## src/rtl/execute_stage.sv

```systemverilog
// MIPS EX stage with EX/MEM pipeline register and an iterative signed MULT/DIV unit (HI/LO).
// The MULT/DIV unit is built only when EXEC_MULDIV_EN is defined; otherwise HI/LO read as 0 and no stall occurs.
module execute_stage (
    input  logic        clk,
    input  logic        rst,
    input  logic        inValid,
    input  logic [1:0]  inWB,
    input  logic [2:0]  inMEM,
    input  logic [3:0]  inALUCtl,
    input  logic        inALUSrc,
    input  logic        inRegDst,
    input  logic [31:0] inPC,
    input  logic [31:0] inRegA,
    input  logic [31:0] inRegB,
    input  logic [31:0] inImm,
    input  logic [4:0]  inRt,
    input  logic [4:0]  inRd,
    input  logic        Debug_on,
    output logic [1:0]  outWB,
    output logic [2:0]  outMEM,
    output logic [31:0] outPCJump,
    output logic [31:0] outALUResult,
    output logic        outALUZero,
    output logic [31:0] outRegB,
    output logic [4:0]  outRegF_wreg,
    output logic        outStall
);
    logic [31:0] op_b, alu_res, diff, hi, lo;
    logic [4:0]  shamt;
    logic        is_md, bubble, stall;

    assign op_b   = inALUSrc ? inImm : inRegB;
    assign shamt  = inImm[10:6];
    assign diff   = inRegA - op_b;
    assign is_md  = (inALUCtl == 4'hC) || (inALUCtl == 4'hD);
    assign bubble = !inValid || is_md || stall;

    always_comb begin
        alu_res = '0;
        case (inALUCtl)
            4'h0: alu_res = inRegA & op_b;
            4'h1: alu_res = inRegA | op_b;
            4'h2: alu_res = inRegA + op_b;
            4'h3: alu_res = inRegA ^ op_b;
            4'h4: alu_res = ~(inRegA | op_b);
            4'h6: alu_res = diff;
            4'h7: alu_res = {31'b0, $signed(inRegA) < $signed(op_b)};
            4'h8: alu_res = op_b << shamt;
            4'h9: alu_res = op_b >> shamt;
            4'hA: alu_res = $signed(op_b) >>> shamt;
            4'hB: alu_res = {op_b[15:0], 16'b0};
            4'hE: alu_res = hi;
            4'hF: alu_res = lo;
            default: alu_res = '0;
        endcase
    end

    always_ff @(posedge clk) begin
        if (rst || (!Debug_on && bubble)) begin
            outWB        <= '0;
            outMEM       <= '0;
            outPCJump    <= '0;
            outALUResult <= '0;
            outALUZero   <= 1'b0;
            outRegB      <= '0;
            outRegF_wreg <= '0;
        end else if (!Debug_on) begin
            outWB        <= inWB;
            outMEM       <= inMEM;
            outPCJump    <= inPC + {inImm[29:0], 2'b00};
            outALUResult <= alu_res;
            outALUZero   <= (diff == 32'd0);
            outRegB      <= inRegB;
            outRegF_wreg <= inRegDst ? inRd : inRt;
        end
    end

    assign outStall = stall;

`ifdef EXEC_MULDIV_EN
    typedef enum logic [1:0] {IDLE, MUL, DIV} md_state_t;

    md_state_t   state;
    logic [4:0]  count;
    logic [63:0] work, work_nxt, prod;
    logic [31:0] mag_a, mag_b_in, mag_b, dividend, rem_diff;
    logic [32:0] mul_sum, rem_sh;
    logic        neg_q, neg_r;

    // Work on magnitudes; signs are restored when the last step lands in HI/LO.
    assign mag_a    = inRegA[31] ? -inRegA : inRegA;
    assign mag_b_in = op_b[31] ? -op_b : op_b;
    assign stall    = (state != IDLE);

    // MUL: shift-add, multiplier in work[31:0]. DIV: restoring, remainder work[63:32], quotient work[31:0].
    always_comb begin
        mul_sum  = {1'b0, work[63:32]} + (work[0] ? {1'b0, mag_b} : 33'd0);
        rem_sh   = {work[63:32], work[31]};
        rem_diff = rem_sh[31:0] - mag_b;
        if (state == MUL)
            work_nxt = {mul_sum, work[31:1]};
        else if (rem_sh >= {1'b0, mag_b})
            work_nxt = {rem_diff, work[30:0], 1'b1};
        else
            work_nxt = {rem_sh[31:0], work[30:0], 1'b0};
        prod = neg_q ? -work_nxt : work_nxt;
    end

    always_ff @(posedge clk) begin
        if (rst) begin
            state    <= IDLE;
            count    <= '0;
            work     <= '0;
            mag_b    <= '0;
            dividend <= '0;
            neg_q    <= 1'b0;
            neg_r    <= 1'b0;
            hi       <= '0;
            lo       <= '0;
        end else if (!Debug_on) begin
            if (state == IDLE) begin
                if (inValid && is_md) begin
                    state    <= (inALUCtl == 4'hC) ? MUL : DIV;
                    count    <= '0;
                    work     <= {32'b0, mag_a};
                    mag_b    <= mag_b_in;
                    dividend <= inRegA;
                    neg_q    <= inRegA[31] ^ op_b[31];
                    neg_r    <= inRegA[31];
                end
            end else begin
                work  <= work_nxt;
                count <= count + 5'd1;
                if (count == 5'd31) begin
                    state <= IDLE;
                    if (state == MUL) begin
                        hi <= prod[63:32];
                        lo <= prod[31:0];
                    end else if (mag_b == 32'd0) begin
                        hi <= dividend;
                        lo <= 32'hFFFF_FFFF;
                    end else begin
                        hi <= neg_r ? -work_nxt[63:32] : work_nxt[63:32];
                        lo <= neg_q ? -work_nxt[31:0] : work_nxt[31:0];
                    end
                end
            end
        end
    end
`else
    assign hi    = '0;
    assign lo    = '0;
    assign stall = 1'b0;
`endif
endmodule

```

## config.mk

```make
export PLATFORM = asap7
export DESIGN_NAME = execute_stage
export DESIGN_NICKNAME = d
export VERILOG_FILES = /design/src/rtl/execute_stage.sv
export SDC_FILE = /design/constraint.sdc
export NUM_CORES = 1
export LEC_CHECK = 0
export BUFFER_PORTS_ARGS = -buffer_cell BUFx2_ASAP7_75t_R
export CORE_ASPECT_RATIO = 0.9
export CORE_MARGIN = 1.2
export CORE_UTILIZATION = 60
export CORNER = BC
export CTS_CLUSTER_DIAMETER = 10
export DETAILED_ROUTE_END_ITERATION = 6
export PLACE_DENSITY = 0.85
export SYNTH_ARGS = -nofsm -noshare
export SYNTH_HDL_FRONTEND = slang
export SYNTH_SLANG_ARGS = --single-unit
export TNS_END_PERCENT = 50
```

## constraint.sdc

```tcl
# times in ps, capacitances in fF
create_clock -name clk -period 810 [get_ports clk]
set_input_delay 81 -clock clk [delete_from_list [all_inputs] [get_ports clk]]
set_output_delay 81 -clock clk [all_outputs]
set_load 1 [all_outputs]
```

==> results.rst, run 1 <==
.. list-table::
   :header-rows: 1

   * - Metric
     - Value
   * - Clock-pin slew on the worst setup and hold paths
     - 18 ps
   * - Max-capacitance violation count
     - 0
   * - Layout cell share with drive strength beyond 1
     - between 40% and 50%
   * - Die ar.
     - 519.1 um2
   * - Clock latency on the worst-skew pair
     - 50 ps
   * - Antenna Violating Nets Remaining
     - 0
   * - Vertical die dimension
     - 21.74 um
   * - Total inserted antenna cells
     - 0
   * - Largest cells by area after synthesis
     - DFFHQNx1, AO21x1, OA211x2
   * - Leakage
     - 180.6 nW
   * - Worst IR drop on VDD
     - 2.619 mV
   * - Maximum number of buffers from clock root to sink
     - 2
   * - Start point of the critical path
     - inALUSrc
   * - Nets
     - 2564
   * - Fraction of power spent switching nets
     - between 40 and 50%
   * - Post-DP HPWL
     - 6528 um
   * - Required time of the critical path
     - 849 ps
   * - Category of the worst setup path capture point
     - register
   * - Total track usage
     - 18.02%
   * - Final hold slack
     - 42.48 ps
   * - Sequential element share of the synthesized area
     - 12.52%
   * - Worst Path Arrival
     - 701 ps
   * - Setup repair after global routing missed its margin
     - no
   * - Cells traversed along the worst timing path
     - BUFx2 > BUFx6f > NAND2x1 > OAI21x1 > XNOR2x2 > AND4x1 > AO211x2 > AOI221x1 > OA21x2 > OAI21x1 > MAJx2 > AO21x1 > MAJx2 > INVx1 > FAx1 > NOR2x1 > AND5x1 > AND5x1 > AND5x2 > AND5x1 > AND5x1 > AND5x1 > AO21x2
   * - Pin count of the biggest net entering global routing
     - 110
   * - Syn-to-layout area delta
     - 6.242%
   * - Area of the core region
     - 411.0 um2
   * - Internal power
     - 0.0005760 W
   * - Origin of the worst min-delay path
     - outALUResult[29]
   * - Net count after synthesis
     - 2441
   * - Worst min-delay path class
     - reg2reg
   * - Initial core utilization
     - about 61%
   * - CTS Hold Bufs
     - 0
   * - Least-Margin Pin Slew
     - about 320 ps
   * - Setup violators final
     - 0
   * - Largest area contributor in the synthesized netlist
     - DFFHQNx1
   * - Mean post-synth cell area
     - about 0.11 um2
   * - # DRC
     - 0
   * - Startpoint class of the critical path
     - input port
   * - Number of distinct library cell variants in the gate-level netlist after synthesis
     - 49
   * - Post-Route WL
     - 8172 um
   * - Gp weighted congestion
     - 0.7407
   * - Clk pwr share
     - 16.7%
   * - Net switching component of the power
     - 0.0003960 W
   * - Setup slack at placement
     - 116.2 ps
   * - Count of instances resized after the clock tree is built
     - 0
   * - Synth warnings
     - 1
   * - Reg-to-reg startpoint
     - outALUResult[26]
   * - Crit path setup slack, layout
     - 148.4 ps
   * - Total negative slack for setup checks
     - 0 ps
   * - Critical setup path kind
     - in2reg
   * - Mapped Area
     - 249.2 um2
   * - Number of buffers inserted by port buffering
     - 259
   * - Crit-path slowest cell
     - FAx1
   * - Power per standard cell area
     - around 3700 nW/um2
   * - TritonCTS clock tree
     - done
   * - Buffers inserted during post-CTS setup optimization
     - 0
   * - Clock root buffer
     - BUFx8
   * - Share of Yosys cell area claimed by the top area cell type
     - roughly 13%
   * - Core utilization of the finished layout
     - 64.43%
   * - Number of detailed-route iterations in the first pass
     - 5
   * - Combinational group share of total power
     - 60.3%
   * - Most numerous cell types in the synthesized netlist
     - AO21x1, INVx1, AND2x2
   * - Via count of the first global-routing pass
     - 20330
   * - Sink count of the clock tree
     - 107
   * - Total vias in the final route
     - 24060
   * - Number of DRC markers after the initial detailed-route iteration
     - 835
   * - Post-DR wirelength/cell
     - 3.200 um
   * - Highest achievable clock rate
     - 1511 MHz
   * - Chip width
     - about 24 um
   * - Via count normalized by instance count
     - 9.419
   * - Most frequently used cell type in the post-synthesis netlist
     - AO21x1
   * - Failing checks
     - slew limit
   * - Io pins
     - 261
   * - Delay of the slowest cell on the worst path
     - 50 ps
   * - Count of fill cells added during filler insertion
     - 2062
   * - Number of core rows
     - 71
   * - Number of storage elements in the synthesis netlist
     - between 100 and 150
   * - Critical Path Fanout Max
     - 79
   * - First-pass GRT wire length
     - 11710 um
   * - Part of the cycle the worst path needs
     - approximately 82%
   * - Relative slew slack
     - -1.330%
   * - Sequential fraction of design power
     - 22.9%
   * - Number of placed instances with taps included
     - 2538
   * - Number of pins exceeding their max-slew limit in the final report
     - 18
   * - Max Clock Skew
     - 0 ps
   * - Final hold violation count
     - 0
   * - Dominant synthesized flop cell
     - DFFHQNx1
   * - Clock period minus worst slack
     - between 600 and 700 ps
   * - Async SR Flop Fraction
     - 0%
   * - Overflow left after global routing
     - 0
   * - Outcome
     - finished with violations
   * - Number of levels in the clock H-tree
     - 3
   * - Library cell appearing most often on the critical path
     - AND5x1
   * - Count of non-filler cells in the finished layout
     - 2554
   * - Gate count after technology mapping
     - between 2000 and 2500
   * - CTS Buf Count
     - 9
==> cell usage in the layout (no fill, tap or decap), types with 7 or more instances in the layout <==
cell type	n
OR5x1	9
INVx1	228
NOR2x1	94
AO21x1	254
AOI21x1	51
AND2x2	205
AOI221x1	11
NAND3x1	9
OR4x1	35
BUFx2	258
MAJx2	97
OR2x2	89
OR3x1	60
BUFx3	7
OA211x2	170
OAI22x1	13
OAI21x1	60
XNOR2x2	107
AND3x1	42
OA22x2	12
AND5x1	12
AO32x1	20
BUFx8	9
AND4x1	28
AO221x1	45
DFFHQNx1	107
XOR2x2	50
AOI211x1	17
OA21x2	100
NAND2x1	154
==> logic make-up after synthesis <==
family / share of synthesized area (%)
buf+inv: 8.909
other cells: 0.01755
flops: 12.52
fa+ha+maj: 5.434
compound gates: 35.66
simple gates: 27.29
xor+xnor: 10.17
==> layout make-up <==
| cell class | instances | area, um2 | share of cell area [%] |
|---|---|---|---|
| tie cells | 1 | 0.04374 | 0.01652 |
| inverters | 231 | 10.18 | 3.843 |
| clock buffers | 10 | 2.012 | 0.7598 |
| well taps | 142 | 4.141 | 1.564 |
| multi-input cells | 1788 | 195.8 | 73.94 |
| clock inverters | 6 | 1.429 | 0.5396 |
| repair buffers | 269 | 20.00 | 7.554 |
| flip-flops and latches | 107 | 31.20 | 11.78 |
==> final timing paths <==
path / to / slack, ps / cells after the start
min: outALUResult[29] / 42 / 1
max reg2reg: outALUResult[26] / 688 / 4
max: outALUZero / 148 / 23
min reg2reg: outALUResult[29] / 42 / 1
==> per-stage QoR <==
| stage | area [um2] | power, W |
|---|---|---|
| after CTS | 264.8 | 0.0009553 |
| after detailed placement | 261.4 | 0.0007982 |
| after global placement | 261.4 | 0.0007937 |
| after global routing | 264.8 | 0.0009868 |
| final | 264.8 | 0.0009722 |
| after floorplan | 249.2 | 0.0007033 |
==> flip-flops by register name, indices dropped and copies added, names as in the netlist <==
register	flops
outWB	2
outPCJump	32
outRegF_wreg	5
outMEM	3
outALUResult	32
outRegB	32
outALUZero	1
==> power by group through the flow <==
stage	clock network, W	logic [W]	registers (W)
after global placement	0	0.000564	0.000230
final	0.000163	0.000586	0.000223
after detailed placement	0	0.000568	0.000230
after floorplan	0	0.000474	0.000229
after CTS	0.000162	0.000570	0.000223
after global routing	0.000168	0.000595	0.000223
==> critical path: cells and delay by family <==
kind                     cells  cell delay [ps]
buffers and inverters        3               53
XOR/XNOR                     1               37
AO/OA/AOI/OAI                7              140
adder cells (fa/ha/maj)      3               94
AND/OR/NAND/NOR              9              266
==> layer usage <==
layer | track usage, % | share of wire [%] | vias up | routed length (um)
M7 | 0.2574 | 0.16 | - | 13
M6 | 0.01209 | 0.53 | 18 | 43
M5 | 7.185 | 6.9 | 56 | 567
M4 | 11.14 | 21 | 539 | 1713
M3 | 33.15 | 44 | 2796 | 3564
M2 | 37.27 | 28 | 12350 | 2269
M1 | - | - | 8298 | -
(Power assumes the default switching activity.)
==> run 2, diff against run 1 <==
==> constraint.sdc (replaced) <==
# times in ps, capacitances in fF
create_clock -name clk -period 610 [get_ports clk]
set_input_delay 61 -clock clk [delete_from_list [all_inputs] [get_ports clk]]
set_output_delay 61 -clock clk [all_outputs]
set_load 1 [all_outputs]
==> results.rst, run 2 (synthesis gave the netlist of run 1 again) <==
.. list-table::
   :header-rows: 1

   * - Metric
     - Value
   * - Outcome
     - completed (was finished with violations)
   * - Routed wire length on M4
     - 1722 um (was 1713 um)
   * - M2 routed wirelength after detailed routing
     - 2102 um (was 2269 um)
   * - Worst min-delay path class
     - reg2reg (unchanged)
   * - Pin count of the biggest net entering global routing
     - 110 (unchanged)
   * - Layout cell share with drive strength beyond 1
     - 48.89% (was 47.51%)
   * - Total vias in the final route
     - 23910 (was 24060)
   * - Clock-pin slew on the worst setup and hold paths
     - 17 ps (was 18 ps)
   * - Overflow left after global routing
     - 0 (unchanged)
   * - Most heavily used metal layer in global routing
     - M2 (unchanged)
   * - Leakage
     - 185.1 nW (was 180.6 nW)
   * - Count of instances resized after the clock tree is built
     - 0 (unchanged)
   * - Max Clock Skew
     - 0 ps (unchanged)
   * - Category of the worst setup path capture point
     - register (unchanged)
   * - Number of buffers inserted by port buffering
     - 259 (unchanged)
   * - Number of pins exceeding their max-slew limit in the final report
     - 0 (was 18)
   * - M3 layer usage reported by global route
     - 34.56% (was 33.15%)
   * - M3 Routed Length
     - 3619 um (was 3564 um)
   * - Initial core utilization
     - 60.65% (unchanged)
   * - Clock root buffer
     - BUFx8 (unchanged)
   * - Setup repair after global routing missed its margin
     - no (unchanged)
   * - Via count of the first global-routing pass
     - 21000 (was 20330)
   * - Worst Path Arrival
     - 611 ps (was 701 ps)
   * - Final hold slack
     - 42.67 ps (was 42.48 ps)
   * - Number of DRC markers after the initial detailed-route iteration
     - 766 (was 835)
   * - Total inserted antenna cells
     - 0 (unchanged)
   * - Number of detailed-route iterations in the first pass
     - 5 (unchanged)
   * - CTS Hold Bufs
     - 0 (unchanged)
   * - Maximum number of buffers from clock root to sink
     - 2 (unchanged)
   * - Die ar.
     - 519.1 um2 (unchanged)
   * - Area of the core region
     - 411.0 um2 (unchanged)
   * - First-pass GRT wire length
     - 11800 um (was 11710 um)
   * - Buffers inserted during post-CTS setup optimization
     - 0 (unchanged)
   * - Clock latency on the worst-skew pair
     - 48 ps (was 50 ps)
   * - Antenna Violating Nets Remaining
     - 0 (unchanged)
   * - Setup violators final
     - 0 (unchanged)
   * - # DRC
     - 0 (unchanged)
   * - Critical setup path kind
     - in2reg (unchanged)
   * - Critical Path Fanout Max
     - 25 (was 79)
   * - Power per standard cell area
     - 4833 nW/um2 (was 3671 nW/um2)
   * - CTS Buf Count
     - 9 (unchanged)
   * - Io pins
     - 261 (unchanged)
   * - Least-Margin Pin Slew
     - 309.4 ps (was 324.3 ps)
   * - Post-DR wirelength/cell
     - 3.131 um (was 3.200 um)
   * - Sink count of the clock tree
     - 107 (unchanged)
   * - Syn-to-layout area delta
     - 8.535% (was 6.242%)
   * - GRT M2 Usage
     - 35.84% (was 37.27%)
   * - Total track usage
     - 18.08% (was 18.02%)
   * - Highest achievable clock rate
     - around 1700 MHz
   * - Part of the cycle the worst path needs
     - 93.82%
   * - Via count normalized by instance count
     - 9.128 (was 9.419)
   * - Gp weighted congestion
     - 0.7199 (was 0.7407)
   * - Max-capacitance violation count
     - 0 (unchanged)
   * - Count of non-filler cells in the finished layout
     - 2619 (was 2554)
   * - Vertical die dimension
     - 21.74 um (unchanged)
   * - Global routing M4 resource utilization
     - 10.76% (was 11.14%)
   * - Largest registers ranked by flip-flop count
     - outALUResult x32, outPCJump x32, outRegB x32 (unchanged)
   * - Total negative slack for setup checks
     - 0 ps (unchanged)
   * - Worst IR drop on VDD
     - 2.966 mV (was 2.619 mV)
   * - TritonCTS clock tree
     - done (unchanged)
   * - Final hold violation count
     - 0 (unchanged)
   * - Number of levels in the clock H-tree
     - 3 (unchanged)
   * - Relative slew slack
     - 3.314% (was -1.330%)
   * - Commonest non-fill, non-tap cell in the layout
     - BUFx2 (unchanged)
   * - Chip width
     - 23.88 um (unchanged)
   * - Post-DP HPWL
     - 6592 um (was 6528 um)
   * - Post-Route WL
     - 8199 um (was 8172 um)
   * - Required time of the critical path
     - 649 ps (was 849 ps)
   * - Clock period minus worst slack
     - 572.3 ps
   * - Number of placed instances with taps included
     - 2603 (was 2538)
   * - R2R Setup Slk
     - 490 ps (was 688 ps)
   * - Startpoint class of the critical path
     - input port (unchanged)
   * - Leading cell types in the layout, fill and taps excluded
     - BUFx2, AO21x1, INVx1 (unchanged)
   * - Total power draw
     - 0.001307 W (was 0.0009722 W)
   * - Number of core rows
     - 71 (unchanged)
   * - Nets
     - 2629 (was 2564)
## run 2: cell count changes in the layout (fill, tap and decap cells not counted)
cell	delta
CKINVDCx10	+1
INVx5	+2
INVx6	-1
BUFx3	+63
BUFx6f	+2
INVx8	-1
CKINVDCx9p33	-1
CKINVDCx6p67	+1
CKINVDCx8	-1
## run 2: path summary, 6_finish.rpt
check / start / end / cells after the start
worst max register to register: outALUResult[26] / outALUResult[26] / 4
worst max-delay path: inALUSrc / outALUZero / 23
worst min register to register: outALUResult[27] / outALUResult[27] / 1
worst min-delay path: outALUResult[27] / outALUResult[27] / 1
## run 2: layout make-up
type | count | area [um2]
Clock buffer | 10 | 2.012
Sequential cell | 107 | 31.20
Multi-Input combinational cell | 1788 | 195.8
Inverter | 231 | 10.18
Clock inverter | 6 | 1.341
Tie cell | 1 | 0.04374
Timing Repair Buffer | 334 | 25.81
Tap cell | 142 | 4.141
Fill cell | 2050 | 140.4
## run 2: where the power goes
part           switching [W]  total, W  internal, W
clock               0.000113  0.000212    0.0000992
sequential        0.00000874  0.000296     0.000287
combinational       0.000404  0.000799     0.000395
total               0.000526   0.00131     0.000781
## run 2: critical path, cell delays in order
cell and delay (ps):
BUFx2 19, BUFx6f 23, NAND2x1 21, OA21x2 23, XNOR2x2 27, AND2x2 17
AO21x1 18, AOI21x1 17, OA21x2 24, OAI21x1 12, MAJx2 23, AO21x1 17
MAJx2 20, INVx1 14, FAx1 48, NOR2x1 12, AND5x1 30, AND5x1 31
AND5x2 29, AND5x1 33, AND5x1 31, AND5x1 31, AO21x2 17
## run 2: layer usage
layer	vias up	share of wire [%]
M2	11990	26
M5	57	7.9
M6	6	1.3
M3	2830	44
M4	596	21
M7	-	0
M1	8428	-
## run 2: through the flow
stage                     instance area [um2]  setup WS [ps]  utilization (%)
after CTS                               270.5          51.38            65.82
final                                   270.5          37.71            65.82
after global routing                    270.5          33.03            65.82
after detailed placement                267.2         -1.483            65.01
after global placement                  267.2          4.228            65.01
after floorplan                         249.2          12.94                -
==> run 3, diff against run 2 <==
==> constraint.sdc (replaced) <==
# times in ps, capacitances in fF
create_clock -name clk -period 610 [get_ports clk]
set_input_delay 91.5 -clock clk [delete_from_list [all_inputs] [get_ports clk]]
set_output_delay 91.5 -clock clk [all_outputs]
set_load 1 [all_outputs]
==> results.rst, run 3 (synthesis gave the netlist of run 1 again) <==
.. list-table::
   :header-rows: 1

   * - Metric
     - Value
   * - Outcome
     - finished with violations (was completed)
   * - Failing checks
     - slew limit
   * - TritonCTS clock tree
     - done (unchanged)
   * - Crit path setup slack, layout
     - 22.02 ps (was 37.71 ps)
   * - Overflow left after global routing
     - 0 (unchanged)
   * - Pin count of the biggest net entering global routing
     - 110 (unchanged)
   * - Total negative slack for setup checks
     - 0 ps (unchanged)
   * - Number of DRC markers after the initial detailed-route iteration
     - 934 (was 766)
   * - # DRC
     - 0 (unchanged)
   * - Largest registers ranked by flip-flop count
     - outALUResult x32, outPCJump x32, outRegB x32 (unchanged)
   * - Final hold violation count
     - 0 (unchanged)
   * - Via count normalized by instance count
     - 9.151 (was 9.128)
   * - Sink count of the clock tree
     - 107 (unchanged)
   * - Clock period minus worst slack
     - 588.0 ps (was 572.3 ps)
   * - Hold-critical path depth
     - 1 (unchanged)
   * - Number of core rows
     - 71 (unchanged)
   * - Least-Margin Pin Slew
     - 352.1 ps (was 309.4 ps)
   * - Nets
     - 2657 (was 2629)
   * - Required time of the critical path
     - 649 ps (about the same)
   * - Leakage
     - 187.7 nW (was 185.1 nW)
   * - Gp weighted congestion
     - 0.7560 (was 0.7199)
   * - Clock-pin slew on the worst setup and hold paths
     - 19 ps (was 17 ps)
   * - Number of cell instances on the worst register-to-register path
     - 4 (unchanged)
   * - Category of the worst setup path capture point
     - register (unchanged)
   * - Number of pins exceeding their max-slew limit in the final report
     - 113 (was 0)
   * - Post-layout instance area
     - 273.2 um2 (was 270.5 um2)
   * - Layout cell share with drive strength beyond 1
     - 49.50% (was 48.89%)
   * - Area of the core region
     - 411.0 um2 (unchanged)
   * - Chip width
     - 23.88 um (unchanged)
   * - CTS Hold Bufs
     - 0 (unchanged)
   * - Via count of the first global-routing pass
     - 20820 (was 21000)
   * - Total vias in the final route
     - 24220 (was 23910)
   * - Setup repair after global routing missed its margin
     - no (unchanged)
   * - Critical Path Fanout Max
     - 18 (was 25)
   * - Count of non-filler cells in the finished layout
     - 2647 (was 2619)
   * - Part of the cycle the worst path needs
     - 96.39% (was 93.82%)
   * - Power per standard cell area
     - 4833 nW/um2 (about the same)
   * - Antenna Violating Nets Remaining
     - 0 (unchanged)
   * - Maximum number of buffers from clock root to sink
     - 2 (unchanged)
   * - Max Clock Skew
     - 0 ps (unchanged)
   * - Setup slack at placement
     - -19.51 ps (was -1.483 ps)
   * - First-pass GRT wire length
     - 11760 um (was 11800 um)
   * - Post-DP HPWL
     - 6554 um (was 6592 um)
   * - Syn-to-layout area delta
     - 9.623% (was 8.535%)
   * - Vertical die dimension
     - 21.74 um (unchanged)
   * - Clock latency on the worst-skew pair
     - 49 ps (was 48 ps)
   * - Commonest non-fill, non-tap cell in the layout
     - BUFx2 (unchanged)
   * - Post-DR wirelength/cell
     - 3.088 um (was 3.131 um)
   * - Startpoint class of the critical path
     - input port (unchanged)
   * - Clock root buffer
     - BUFx8 (unchanged)
   * - Total inserted antenna cells
     - 0 (unchanged)
   * - Post-Route WL
     - 8174 um (was 8199 um)
   * - Placed cell areas
     - 270.0 um2 (was 267.2 um2)
   * - Number of buffers inserted by port buffering
     - 259 (unchanged)
   * - Max-capacitance violation count
     - 0 (unchanged)
   * - Leading cell types in the layout, fill and taps excluded
     - BUFx2, AO21x1, INVx1 (unchanged)
   * - Highest achievable clock rate
     - 1701 MHz (was 1747 MHz)
   * - Buffers inserted during post-CTS setup optimization
     - 0 (unchanged)
   * - CTS Buf Count
     - 9 (unchanged)
   * - Count of instances resized after the clock tree is built
     - 0 (unchanged)
   * - Number of levels in the clock H-tree
     - 3 (unchanged)
   * - Initial core utilization
     - 60.65% (unchanged)
   * - Worst IR drop on VDD
     - 4.065 mV (was 2.966 mV)
   * - Setup violators final
     - 0 (unchanged)
   * - Relative slew slack
     - -10.03% (was 3.314%)
   * - Io pins
     - 261 (unchanged)
   * - Critical setup path kind
     - in2reg (unchanged)
   * - Number of detailed-route iterations in the first pass
     - 5 (unchanged)
   * - Worst Path Arrival
     - 627 ps (was 611 ps)
   * - Number of placed instances with taps included
     - 2631 (was 2603)
   * - Worst min-delay path class
     - reg2reg (unchanged)
   * - Die ar.
     - 519.1 um2 (unchanged)
   * - Total track usage
     - 17.99% (was 18.08%)
## run 3: routing by layer
layer / vias to the layer above / global-route usage, % / wire [um]
M5: 38 / 6.744 / 551
M2: 12400 / 36.03 / 2218
M7: - / 0.1180 / 6
M3: 2765 / 34.86 / 3675
M6: 10 / 0 / 21
M1: 8485 / - / -
M4: 527 / 10.64 / 1700
## run 3: through the flow
step / utilization [%] / total power [W] / hold WS (ps)
after global placement: 65.70 / 0.001084 / 41.46
after detailed placement: 65.70 / 0.001091 / 41.52
after CTS: 66.48 / 0.001300 / 42.43
after floorplan: - / 0.0009359 / 39.70
after global routing: 66.48 / 0.001341 / 43.01
final: 66.48 / 0.001321 / 41.90
## run 3: where the power goes
part           switching (W)  leakage (nW)  internal, W
Sequential        0.00000876          17.4     0.000287
Clock               0.000115          2.55     0.000100
Combinational       0.000406           168     0.000403
## run 3: path summary, 6_finish.rpt
check / start / to / slack, ps
max: inALUSrc / outALUZero / 22
max reg2reg: outALUResult[26] / outALUResult[26] / 488
min: outALUResult[17] / outALUResult[17] / 42
min reg2reg: outALUResult[17] / outALUResult[17] / 42
## run 3: layout make-up
cell class | instances | area (um2)
sequential | 107 | 31.20
tie | 1 | 0.04374
clock inverter | 6 | 1.225
inverter | 231 | 10.21
fill | 2070 | 137.7
clock buffer | 10 | 2.012
multi-input combinational | 1788 | 195.9
tap | 142 | 4.141
timing repair buffer | 362 | 28.55
## run 3: worst max-delay path, stage by stage
cell,delay (ps)
BUFx2,21
BUFx6f,24
NAND2x1,14
OA21x2,19
XNOR2x2,29
NOR2x1,13
AND5x1,33
AOI221x1,15
OA21x2,19
OAI21x1,15
MAJx2,22
AO21x1,14
MAJx2,18
INVx2,9
FAx1,43
NOR2x1,13
AND5x1,31
AND5x1,31
AND5x2,29
AND5x1,35
AND5x1,31
AND5x1,30
AO21x2,15
